$ cat config.mk
export PLATFORM = asap7
export DESIGN_NAME = elevator_call_panel
export DESIGN_NICKNAME = d
export VERILOG_FILES = /design/src/rtl/elevator_call_panel.sv
export SDC_FILE = /design/constraint.sdc
export NUM_CORES = 1
export LEC_CHECK = 0
export BUFFER_PORTS_ARGS = -buffer_cell BUFx2_ASAP7_75t_R
export CAP_MARGIN = 20
export CORE_UTILIZATION = 35
export CORNER = TC
export DETAILED_ROUTE_END_ITERATION = 10
export HOLD_SLACK_MARGIN = 2.0
export SKIP_LAST_GASP = 1
export SYNTH_ARGS = -nofsm -noshare
export SYNTH_HDL_FRONTEND = slang
export SYNTH_SLANG_ARGS = --single-unit
$ cat constraint.sdc
# times in ps, capacitances in fF
create_clock -name clk -period 392 [get_ports clk]
set_input_delay 117.6 -clock clk [delete_from_list [all_inputs] [get_ports clk]]
set_output_delay 117.6 -clock clk [all_outputs]
set_load 10 [all_outputs]
$ cat src/rtl/elevator_call_panel.sv
// rtl/elevator_call_panel.sv - floor-call button front end: sync, debounce, call lamps, request pulses
module elevator_call_panel #(
    parameter int FLOORS_NUM      = 5,
    parameter int DEBOUNCE_CYCLES = 1_000_000,
    parameter int REISSUE_CYCLES  = 100_000_000
) (
    input  logic                          clk,
    input  logic                          rst_n,
    input  logic [FLOORS_NUM-1:0]         btn_raw,
    input  logic [$clog2(FLOORS_NUM)-1:0] curr_floor,
    input  logic                          door,
    output logic [FLOORS_NUM-1:0]         req,
    output logic [FLOORS_NUM-1:0]         lamp
);

    localparam int FW = $clog2(FLOORS_NUM);
    localparam int DW = $clog2(DEBOUNCE_CYCLES + 1);
    localparam logic [DW-1:0] DB_MAX = DW'(DEBOUNCE_CYCLES);

    typedef enum logic {
        IDLE    = 1'b0,
        PENDING = 1'b1
    } call_state_e;

    logic [FLOORS_NUM-1:0] sync1_q, sync2_q;
    logic [FLOORS_NUM-1:0] stable_q, stable_prev_q;
    logic [DW-1:0]         db_cnt_q [FLOORS_NUM];
    logic [FLOORS_NUM-1:0] press;
    logic [FLOORS_NUM-1:0] served;
    logic [FLOORS_NUM-1:0] req_q, req_d;
    call_state_e           state_q [FLOORS_NUM];
    call_state_e           state_d [FLOORS_NUM];
    logic                  any_lamp;
    logic                  rs_fire;

    // Counter only runs while synchronized level disagrees with the accepted level.
    always_ff @(posedge clk or negedge rst_n) begin
        if (!rst_n) begin
            sync1_q       <= '0;
            sync2_q       <= '0;
            stable_q      <= '0;
            stable_prev_q <= '0;
            for (int i = 0; i < FLOORS_NUM; i++) begin
                db_cnt_q[i] <= '0;
            end
        end else begin
            sync1_q       <= btn_raw;
            sync2_q       <= sync1_q;
            stable_prev_q <= stable_q;
            for (int i = 0; i < FLOORS_NUM; i++) begin
                if (sync2_q[i] == stable_q[i]) begin
                    db_cnt_q[i] <= '0;
                end else if (db_cnt_q[i] == DB_MAX) begin
                    stable_q[i] <= sync2_q[i];
                    db_cnt_q[i] <= '0;
                end else begin
                    db_cnt_q[i] <= db_cnt_q[i] + 1'b1;
                end
            end
        end
    end

    assign press = stable_q & ~stable_prev_q;

    always_comb begin
        served = '0;
        lamp   = '0;
        for (int i = 0; i < FLOORS_NUM; i++) begin
            served[i] = door && (curr_floor == FW'(i));
            lamp[i]   = (state_q[i] == PENDING);
        end
    end

    assign any_lamp = |lamp;

    generate
        if (REISSUE_CYCLES > 0) begin : g_reissue
            localparam int RW = (REISSUE_CYCLES > 1) ? $clog2(REISSUE_CYCLES) : 1;
            localparam logic [RW-1:0] RS_LAST = RW'(REISSUE_CYCLES - 1);
            logic [RW-1:0] rs_cnt_q;

            always_ff @(posedge clk or negedge rst_n) begin
                if (!rst_n) begin
                    rs_cnt_q <= '0;
                end else if (!any_lamp || rs_cnt_q == RS_LAST) begin
                    rs_cnt_q <= '0;
                end else begin
                    rs_cnt_q <= rs_cnt_q + 1'b1;
                end
            end

            assign rs_fire = any_lamp && (rs_cnt_q == RS_LAST);
        end else begin : g_no_reissue
            assign rs_fire = 1'b0;
        end
    endgenerate

    // Service always wins over a press or a re-issue in the same cycle.
    always_comb begin
        req_d = '0;
        for (int i = 0; i < FLOORS_NUM; i++) begin
            state_d[i] = state_q[i];
            case (state_q[i])
                IDLE: begin
                    if (press[i] && !served[i]) begin
                        state_d[i] = PENDING;
                        req_d[i]   = 1'b1;
                    end
                end
                PENDING: begin
                    if (served[i]) begin
                        state_d[i] = IDLE;
                    end else if (rs_fire) begin
                        req_d[i] = 1'b1;
                    end
                end
                default: state_d[i] = IDLE;
            endcase
        end
        req_d = req_d & ~req_q;
    end

    always_ff @(posedge clk or negedge rst_n) begin
        if (!rst_n) begin
            req_q <= '0;
            for (int i = 0; i < FLOORS_NUM; i++) begin
                state_q[i] <= IDLE;
            end
        end else begin
            req_q <= req_d;
            for (int i = 0; i < FLOORS_NUM; i++) begin
                state_q[i] <= state_d[i];
            end
        end
    end

    assign req = req_q;

endmodule
Word level (Yosys, flattened, before mapping). Index checks and enable logic that the tools add are counted.

Word-level logic and storage cells: 117. Register bits: 157. Output and inout bits: 10. Bits of input ports: 11.

Eq/ne operators: 15. Reductions and logical operators: 25. Muxes and demuxes: 37. Bitwise operators: 14. Add/subtract/negate cells: 6.

Operator list (number): 2-to-1 mux 20 bit (10); adder 20 x 1 -> 20 bit (second input constant) (5); equality test 20 bit (second input constant) (5); adder 27 x 1 -> 27 bit (second input constant) (1); equality test 27 bit (second input constant) (1); 2-to-1 mux 27 bit (1); one-hot mux 1 bit (2 select lines) (10); 2-to-1 mux 1 bit (16); logical AND 1 bit (11); bitwise AND 5 bit (2); NOT 1 bit (10); NOT 5 bit (2); AND reduction 2 bit (5); equality test 3 x 2 -> 1 bit (second input constant) (2); zero test 1 bit (6); equality test 1 bit (5); OR reduction 5 bit (1); equality test 3 x 1 -> 1 bit (second input constant) (1); equality test 3 bit (second input constant) (1); zero test 3 bit (1); logical OR 1 bit (1).

Depth between registers and ports, before layout. Gate-level depths: netlist (run 1).

Word-level depth: 7. Mapped depth: 7. Gate-level depth less buffers: 5.

Least setup slack after synthesis (run 1). Ideal clock, no wire load.

Path kind: reg-to-reg. Start: register db_cnt_q[40] (netlist bit). End: register db_cnt_q[57] (netlist bit). Setup time: 18.8 ps. Buffers on the path: 2. Setup slack: 66.1 ps. Stages on the path, launching flop included: 8. Arrival: 307.1 ps. Period minus slack after synthesis: 325.9 ps. Data required time: 373.2 ps. Cell sequence: DFFASRHQNx1 OR5x1 BUFx3 OR4x1 BUFx3 OR3x1 XOR2x2 AND2x2.

Longest elaborated chain between the ends: 3. Elaborated cells on any way between the ends: 4. Those cells by class: 1 x add/sub; 1 x eq/ne; 2 x mux.

Ends and longest elaborated chain: start: declaration (RTL line 27) `logic [DW-1:0] db_cnt_q [FLOORS_NUM];`; start signal: indexed assignment (RTL line 57) `db_cnt_q[i] <= db_cnt_q[i] + 1'b1;`; adder 20 x 1 -> 20 bit / equality test 20 bit (equally long branches) (RTL line 57, 53); 2-to-1 mux 20 bit * (RTL line 53) `end else if (db_cnt_q[i] == DB_MAX) begin`; 2-to-1 mux 20 bit * (RTL line 51) `if (sync2_q[i] == stable_q[i]) begin`.

Every way passes the cells marked *; elsewhere a longest branch is shown, timed or not. A chain may end at the register's enable or synchronous reset.

Worst setup path after layout (run 1).
Start: register g_reissue.rs_cnt_q[0]. End: register g_reissue.rs_cnt_q[20].

Longest elaborated chain between the ends: 3. Elaborated cells on any way between the ends: 4. Those cells by class: 1 x add/sub; 1 x eq/ne; 1 x mux; 1 x reduce/logical.

Ends and longest elaborated chain: start: declaration (RTL line 80) `logic [RW-1:0] rs_cnt_q;`; start signal: assignment (RTL line 88) `rs_cnt_q <= rs_cnt_q + 1'b1;`; parallel branches: the longest is 2 deep, another holds adder 27 x 1 -> 27 bit; 2-to-1 mux 27 bit * (RTL line 85) `end else if (!any_lamp || rs_cnt_q == RS_LAST) begin`.

Every way passes the cells marked *.

==> results of run 1 <==
==> how the worst min path moves through the flow <==
stage | slack [ps] | to
CTS | 29 | sync1_q[2]
detailed placement | 47 | sync2_q[1]
floorplan | 47 | sync2_q[0]
finish | 34 | sync1_q[1]
global placement | 47 | sync2_q[1]
global route | 26 | sync1_q[4]
==> per-layer routing <==
metal  vias to the layer above  GRT usage, %  wire length, µm
M7                           -             0                0
M6                           0             0                0
M5                           0          1.69               37
M4                          23          1.72               97
M3                         204          10.4              809
M2                        3913          13.8              753
M1                        2541             -                -
==> Yosys cell counts, types with 4 or more instances <==
cell | n | share of area [%]
AND3x1 | 98 | 8.0
NAND2x1 | 73 | 5.9
XOR2x2 | 28 | 4.2
AND2x2 | 37 | 3.0
DFFASRHQNx1 | 157 | 55
OR2x2 | 27 | 2.2
OA211x2 | 8 | 0.87
OR4x1 | 32 | 3.0
INVx1 | 49 | 2.0
OAI21x1 | 29 | 3.1
NOR2x1 | 15 | 1.2
OR3x1 | 47 | 3.8
AND4x1 | 15 | 1.4
OR5x1 | 9 | 0.97
XNOR2x2 | 5 | 0.74
AND5x1 | 7 | 0.76
AOI21x1 | 5 | 0.54
BUFx2 | 8 | 0.54
OA21x2 | 6 | 0.57
BUFx3 | 4 | 0.32
==> where the power goes <==
part	switching (mW)	leakage, nW	internal, mW
sequential	0.00925	22.7	0.279
combinational	0.0428	53.3	0.0183
clock	0.191	7.01	0.219
total	0.243	82.9	0.517
==> sequential cells by signal, indices dropped and copies added (netlist names) <==
signal,flops
db_cnt_q,100
g_reissue.rs_cnt_q,27
lamp,5
req,5
stable_prev_q,5
stable_q,5
sync1_q,5
sync2_q,5
==> kinds of logic (layout without fill, tap and decap cells) <==
group / count (synthesis) / after routing / synth area share [%]
compound gates: 51 / 51 / 5.41
xor+xnor: 34 / 34 / 5.07
buf+inv: 62 / 108 / 2.99
flops: 157 / 157 / 55.2
other cells: 1 / 157 / 0.0406
simple gates: 368 / 368 / 31.3
==> through the flow <==
step / util, % / hold WS [ps] / worst slack (ps) / cell area, µm²
global placement: 39.5 / 47.2 / 41.1 / 120
detailed placement: 39.5 / 47.2 / 38.1 / 120
global route: 41.2 / 26.1 / 26.2 / 125
finish: 41.2 / 33.5 / 35.4 / 125
CTS: 41.2 / 29.3 / 36.9 / 125
floorplan: - / 46.6 / 66.1 / 115
==> cell usage in the layout, fill, tap and decap left out, types with 2 or more instances in the layout <==
master       Yosys  final
INVx5            0      3
OAI21x1         29     29
NOR3x1           2      2
AOI21x1          5      5
AO21x1           2      2
AND2x2          37     37
INVx6            0      2
OR2x2           27     27
OA21x2           6      6
INVx3            0      3
AND3x1          98     98
XNOR2x2          5      5
OR2x4            2      2
BUFx4            0      2
AND5x1           7      7
TIEHIx1          1    157
INVx4            0      3
NAND3x1          2      2
OR4x1           32     32
OR5x1            9      9
BUFx10           0     19
OA211x2          8      8
NAND2x1         73     73
AND4x1          15     15
OR3x1           47     47
XOR2x2          28     28
BUFx2            8     21
INVx1           49     49
NOR2x1          15     15
BUFx3            4      5
DFFASRHQNx1    157    157
==> layout make-up <==
class / count / area share (%)
multi-input combinational: 453 / 36.2
sequential: 157 / 47.8
clock buffer: 21 / 3.15
tie: 157 / 5.52
tap: 128 / 3.00
inverter: 49 / 1.72
clock inverter: 11 / 0.820
timing repair buffer: 27 / 1.83
==> summary.md, run 1 <==
| Metric | Value |
|---|---|
| DRC errors left | 0 |
| Mean post-synth cell area | 0.160 µm² |
| Worst Setup End Kind | flip-flop |
| Starting Density | 35.7% |
| CTS tree | built |
| Crit. path cell count | 5 |
| Fill cell count | around 1,600 |
| FF-to-FF path depth | 5 |
| Critical Path RT | about 460 ps |
| Layout area overhead | 15.5% |
| Hold/Removal Path Class | in2reg |
| Critical path's slowest cell | OR3x1 |
| Endpoints failing hold | 0 |
| # hold bufs at CTS | 0 |
| Setup Buffers After CTS | 0 |
| Remaining antenna violation count after routing | 0 |
| CTS root buf | BUFx4 |
| Clock-pin slew on the worst setup and hold paths | 16 ps |
| Leak | a little over 80 nW |
| Critical Path Most Common Cell | OR4x1 |
| Status | finished clean |
| # diodes | 0 |
| CTS resizes | 0 |
| Slew @ Worst Pin | between 100 and 150 ps |
| Number of global-route vias before repair | 5,985 |
| Worst EP arrival | 425 ps |
| FF-to-FF Start | g_reissue.rs_cnt_q[0] |
| Routability congestion estimate | approximately 0.53 |
| Max Cap Viol | 0 |
| Worst Path Buf+Inv | 0 |
| Die W | around 20 µm |
| Slew headroom | around 62% |
| Ys Warns | 1 |
| Pwr dens | between 6000 and 7000 nW/µm² |
| RSZ-0062 raised after global routing | false |
| Die Area | 382 µm² |
| Std cell rows | 64 |
| Worst R2R End | g_reissue.rs_cnt_q[20] |
| Core Box Area | 302 µm² |
| DIE HEIGHT | about 20 µm |
| FF/Latch Area | about 60 µm² |
| Total Power | between 700 and 800 µW |
| Clock buffer depth | 2 |
| FMAX | about 2800 MHz |
| Main synth FF type | DFFASRHQNx1 |
| Hold path depth | 1 |
| Startpoint types | flip-flop |
| Synth Cell Area | about 110 µm² |
| GR Util All Layers | 5.60% |
| Flops & latches, synth | 157 |
| IO buf count | 20 |
| Multi-input gate area | 45.0 µm² |
| Number of buffers created by CTS | 17 |
| Worst path cell trace | OR4x1 -> OR3x1 -> OR4x1 -> XOR2x2 -> AND2x2 |
| Non-Filler Instances | approximately 1,000 |
| Peak VDD IR | roughly 2500 µV |
| Inst Count DP | between 900 and 1,000 |
| Vias per std cell | 6.66 |
| Worst-Skew Late Latency | 85 ps |
| Post-synthesis sequential area ratio | approximately 55% |
| Worst R2R Setup Slack | about 35 ps |
| Hold wc startpoint | btn_raw[1] |
| Nets | between 800 and 900 |
| Final Max Slew Viols | 0 |
| Maximum number of pins on one net before global-route repair | 68 |
| Synth cell types | 30 |
| Crit Path Class | reg2reg |
| Hpwl dp | approximately 1200 µm |
| WL/cell | ~1.7 µm |
| WL final | around 1700 µm |
| Ys async rst share | 100% |
| Cells after synthesis | about 670 |
| Routed vias | approximately 6,700 |
| Share of layout cells above drive strength 1 | 19.9% |
| Largest fanout on the critical path | 15 |
| Setup TNS | 0 ps |
| Num ports | 21 |
| Final Critical Period | about 360 ps |
| Clock Skew | 6.00 ps |
| Final setup violation count | 0 |
| Worst stage delay on the critical path | slightly below 80 ps |
| Total iterations of the first detailed-routing run | 4 |
| CP Launch Point | g_reissue.rs_cnt_q[0] |
| Worst setup endpoint | g_reissue.rs_cnt_q[20] |
| Final period util | between 90 and 100% |
| First-pass GRT wire length | 2820 µm |
| CP top delay family | simple AND/OR/NAND/NOR gates |
| H-Tree Depth | 4 |
| Initial DRC count | between 150 and 200 |
| Clock sinks | ~160 |
| GR Overflow Total | 0 |
Note: power is estimated with default switching activity, not from simulation.
==> inputs of run 2 (changes only) <==
--- a/config.mk
+++ b/config.mk
@@ -11,6 +11,7 @@
 export CORNER = TC
 export DETAILED_ROUTE_END_ITERATION = 10
 export HOLD_SLACK_MARGIN = 2.0
+export RECOVER_POWER = 50
 export SKIP_LAST_GASP = 1
 export SYNTH_ARGS = -nofsm -noshare
 export SYNTH_HDL_FRONTEND = slang
==> summary.md, run 2 (synthesis gave the netlist of run 1 again) <==
| Metric | Value |
|---|---|
| Leak | 82.5 nW |
| Number of global-route vias before repair | between 5,000 and 6,000 |
| Core Box Area | around 300 µm² |
| Status | finished clean |
| Largest Register | db_cnt_q |
| GR Util All Layers | under 10% |
| Startpoint types | flip-flop |
| Num ports | 21 |
| IO buf count | 20 |
| Share of layout cells above drive strength 1 | about a fifth |
| Non-Filler Instances | between 1,000 and 1,500 |
| Setup TNS | 0 ps |
| # diodes | 0 |
| Die W | 19.6 µm |
| Fin area | approximately 120 µm² |
| Initial DRC count | ~150 |
| Most Crowded Layer GR | M2 |
| Total iterations of the first detailed-routing run | 4 |
| FMAX | around 2800 MHz |
| Starting Density | 35.7% |
| Worst stage delay on the critical path | 78 ps |
| Maximum number of pins on one net before global-route repair | between 60 and 70 |
| WL/cell | 1.69 µm |
| Routability congestion estimate | between 0.5 and 0.6 |
| FF-to-FF Start | g_reissue.rs_cnt_q[0] |
| Final period util | ~91% |
| CTS root buf | BUFx4 |
| Max Cap Viol | 0 |
| Endpoints failing hold | 0 |
| DP Area | around 120 µm² |
| Hold/Removal Path Class | in2reg |
| Routing usage on M2 | roughly 14% |
| Inst Count DP | 971 |
| CP Launch Point | g_reissue.rs_cnt_q[0] |
| Grt M4 use | 1.72% |
| M3 Track Usage GR | a little over a tenth |
| GR Overflow Total | 0 |
| Clock Skew | roughly 6 ps |
| Critical path's slowest cell | OR3x1 |
| Vias per std cell | 6.66 |
| Die Area | ~380 µm² |
| Peak VDD IR | 2510 µV |
| DIE HEIGHT | between 15 and 20 µm |
| Worst-Skew Late Latency | between 80 and 90 ps |
| CTS resizes | 0 |
| DRC errors left | 0 |
| Worst EP arrival | about 420 ps |
| Number of buffers created by CTS | 17 |
| Final Critical Period | ~360 ps |
| Clock-pin slew on the worst setup and hold paths | about 16 ps |
| First-pass GRT wire length | 2820 µm |
| Nets | about 870 |
| Worst Hold Margin | between 30 and 40 ps |
| H-Tree Depth | 4 |
| Most frequent cells in the layout | DFFASRHQNx1, TIEHIx1, AND3x1 |
| Worst Setup End Kind | flip-flop |
| Slew headroom | under 10% |
| Critical Path Most Common Cell | OR4x1 |
| WL final | around 1700 µm |
| Finished Core Util | a little over 40% |
| Layout area overhead | 15.3% |
| Clock sinks | 157 |
| Std cell rows | 64 |
| Worst R2R Setup Slack | between 30 and 40 ps |
| Final setup violation count | 0 |
| Hpwl dp | between 1000 and 1500 µm |
| RSZ-0062 raised after global routing | false |
| Pwr dens | between 6000 and 7000 nW/µm² |
| Remaining antenna violation count after routing | 0 |
| CTS tree | built |
| Clock buffer depth | 2 |
| # hold bufs at CTS | 0 |
| Worst setup endpoint | g_reissue.rs_cnt_q[20] |
| Worst R2R End | g_reissue.rs_cnt_q[20] |
| Worst path cell trace | OR4x1 -> OR3x1 -> OR4x1 -> XOR2x2 -> AND2x2 |
| Routed vias | approximately 6,700 |
| Largest fanout on the critical path | 15 |
| Setup Buffers After CTS | 0 |
| Slew @ Worst Pin | 314 ps |
| Final Max Slew Viols | 0 |
| Crit Path Class | reg2reg |
| Largest regs | db_cnt_q x100, g_reissue.rs_cnt_q x27 |
| Max reg flops | 100 |
| Critical Path RT | ~460 ps |
| FF-to-FF path depth | 5 |
-- run 2: cell count changes in the layout (fill, tap and decap cells not counted) --
cell	delta
BUFx4	-1
BUFx2	+4
BUFx10	-1
BUFx6f	-1
BUFx3	-1
-- run 2: stage by stage --
stage                     power [mW]  setup slack [ps]
after global routing           0.786              26.2
final                          0.759              35.4
after floorplan                0.338              66.1
after CTS                      0.769              36.9
after detailed placement       0.357              38.1
after global placement         0.357              41.1
-- run 2: worst min-delay path by stage --
stage          cells past startpoint  slack (ps)  startpoint    endpoint
2_1_floorplan                      1          47  sync1_q[0]  sync2_q[0]
3_3_place_gp                       1          47  sync1_q[1]  sync2_q[1]
3_5_place_dp                       1          47  sync1_q[1]  sync2_q[1]
4_1_cts                            1          29  btn_raw[2]  sync1_q[2]
5_1_grt                            1          26  btn_raw[4]  sync1_q[4]
6_report                           1          34  btn_raw[1]  sync1_q[1]
-- run 2: area by class of cell --
cell class | count | area (µm²)
inverter | 49 | 2.14
fill | 1567 | 178
tie | 157 | 6.87
clock buffer | 21 | 3.92
tap | 128 | 3.73
multi-input combinational | 453 | 45.0
timing repair buffer | 27 | 2.03
clock inverter | 11 | 1.02
sequential | 157 | 59.5
-- run 2: routing by layer --
metal	wire (µm)	vias to the layer above
M1	-	2541
M2	754	3917
M3	807	202
M4	97	23
M5	37	0
M6	0	0
M7	0	-
-- run 2: worst max-delay path, delay by kind of cell (launching register included) --
kind / cells / cell delay (ps)
simple gates: 4 / 225
xor+xnor: 1 / 38
flops: 1 / 76
-- run 2: report_power, final --
part | switching (mW) | total [mW] | internal [mW]
combinational | 0.0427 | 0.0602 | 0.0175
clock | 0.191 | 0.410 | 0.219
sequential | 0.00925 | 0.289 | 0.279
==> inputs of run 3 (changes only) <==
--- a/config.mk
+++ b/config.mk
@@ -7,10 +7,11 @@
 export LEC_CHECK = 0
 export BUFFER_PORTS_ARGS = -buffer_cell BUFx2_ASAP7_75t_R
 export CAP_MARGIN = 20
-export CORE_UTILIZATION = 35
+export CORE_UTILIZATION = 62
 export CORNER = TC
 export DETAILED_ROUTE_END_ITERATION = 10
 export HOLD_SLACK_MARGIN = 2.0
+export PLACE_DENSITY = 0.81
 export RECOVER_POWER = 50
 export SKIP_LAST_GASP = 1
 export SYNTH_ARGS = -nofsm -noshare
==> summary.md, run 3 (synthesis gave the netlist of run 1 again) <==
| Metric | Value |
|---|---|
| Die Area | about 230 µm² |
| Share of layout cells above drive strength 1 | 19.7% |
| Worst setup margin | between 40 and 50 ps |
| Setup TNS | 0 ps |
| Vias per std cell | between 6 and 7 |
| Remaining antenna violation count after routing | 0 |
| Starting Density | 63.4% |
| GR Util All Layers | just over 9% |
| Largest Register | db_cnt_q |
| # diodes | 0 |
| Most frequent cells in the layout | DFFASRHQNx1, TIEHIx1, AND3x1 |
| Setup Buffers After CTS | 0 |
| DRC errors left | 0 |
| Largest regs | db_cnt_q x100, g_reissue.rs_cnt_q x27 |
| Worst EP arrival | about 420 ps |
| Routability congestion estimate | between 0.5 and 0.6 |
| Peak VDD IR | 2620 µV |
| IO buf count | 20 |
| Leak | between 80 and 90 nW |
| Final Max Slew Viols | 0 |
| H-Tree Depth | 4 |
| Hold/Removal Path Class | in2reg |
| Endpoints failing hold | 0 |
| CP Launch Point | g_reissue.rs_cnt_q[0] |
| Final setup violation count | 0 |
| Clock-pin slew on the worst setup and hold paths | 17 ps |
| DP Area | around 120 µm² |
| Final period util | 88.6% |
| FMAX | about 2900 MHz |
| Hold path depth | 1 |
| Startpoint types | flip-flop |
| Pwr dens | about 6100 nW/µm² |
| Slew @ Worst Pin | approximately 200 ps |
| Clock sinks | 157 |
| Hpwl dp | 1180 µm |
| Number of buffers created by CTS | 17 |
| # hold bufs at CTS | 0 |
| Largest fanout on the critical path | 15 |
| Total iterations of the first detailed-routing run | 4 |
| Worst R2R Setup Slack | between 40 and 50 ps |
| DIE HEIGHT | 15.2 µm |
| Final Critical Period | between 300 and 400 ps |
| FF-to-FF Start | g_reissue.rs_cnt_q[0] |
| GR Overflow Total | 0 |
| Fill cell count | about 840 |
| Number of global-route vias before repair | ~6,300 |
| Num ports | 21 |
| RSZ-0062 raised after global routing | false |
| Hold Path Sink | sync1_q[4] |
| Critical Path RT | 467 ps |
| Layout area overhead | 14.2% |
| Finished Core Util | between 70% and 80% |
| FF-to-FF path depth | 6 |
| Nets | between 800 and 900 |
| Hold wc startpoint | btn_raw[4] |
| Crit Path Class | reg2reg |
| CTS root buf | BUFx4 |
| Fin area | ~120 µm² |
| Routed vias | about 6,700 |
| WL final | approximately 1600 µm |
| First-pass GRT wire length | 2790 µm |
| Setup WS pre-CTS | between 50 and 60 ps |
| Worst Hold Margin | about 34 ps |
| Max reg flops | 100 |
| Slew headroom | about two fifths |
| Worst R2R End | g_reissue.rs_cnt_q[4] |
| WL/cell | around 1.7 µm |
| Core Box Area | between 150 and 200 µm² |
| Worst-Skew Late Latency | roughly 84 ps |
| CTS tree | built |
| Die W | about 15 µm |
| Clock buffer depth | 2 |
| Initial DRC count | between 200 and 250 |
| Max Cap Viol | 0 |
| CTS resizes | 0 |
| Std cell rows | 48 |
| Status | finished clean |
| Worst Setup End Kind | flip-flop |
| Maximum number of pins on one net before global-route repair | 45 |
| Clock Skew | about 5.9 ps |
[run 3: changes by cell type in the layout (fill, tap and decap cells not counted)]
cell / before / now
INVx3: 3 / 6
BUFx8: 0 / 1
BUFx3: 4 / 3
INVx6: 2 / 1
INVx5: 3 / 0
INVx4: 3 / 2
[run 3: cell type report]
cell class	count	area, µm²	area share (%)
flip-flops and latches	157	59.5	48.3
tie cells	157	6.87	5.58
repair buffers	26	1.94	1.57
clock inverters	9	0.729	0.592
well taps	96	2.80	2.27
inverters	49	2.14	1.74
multi-input cells	453	45.0	36.6
clock buffers	22	4.10	3.33
[run 3: metal layers]
layer	GRT usage [%]	vias up	routed length, µm	share of wire, %
M2	20.4	3824	600	37
M3	19.4	285	903	55
M1	-	2538	-	-
M6	0	0	0	0
M4	2.21	30	106	6.5
M7	0	-	0	0
M5	2.51	0	32	1.9
[run 3: power breakdown]
| part | leakage [nW] | switching (mW) | internal [mW] |
|---|---|---|---|
| logic | 52.7 | 0.0425 | 0.0172 |
| registers | 22.7 | 0.00954 | 0.280 |
| clock network | 6.84 | 0.176 | 0.222 |
[run 3: worst max-delay path, cell delays in order (launching register included)]
cell and delay [ps]:
DFFASRHQNx1 76, OR4x1 67, NOR2x1 19, AND4x1 49
NOR2x1 54, BUFx3 45, AND2x2 25
[run 3: how the worst max path moves through the flow]
stage / endpoint / slack [ps] / cells after the start
finish: g_reissue.rs_cnt_q[4] / 45 / 6
global route: g_reissue.rs_cnt_q[4] / 33 / 6
CTS: db_cnt_q[57] / 46 / 5
detailed placement: db_cnt_q[57] / 50 / 5
global placement: g_reissue.rs_cnt_q[20] / 56 / 5
floorplan: db_cnt_q[57] / 66 / 7
[run 3: through the flow]
step / cells / power (mW)
floorplan: 829 / 0.338
global placement: 938 / 0.355
detailed placement: 938 / 0.356
CTS: 969 / 0.753
global route: 969 / 0.771
finish: 969 / 0.748
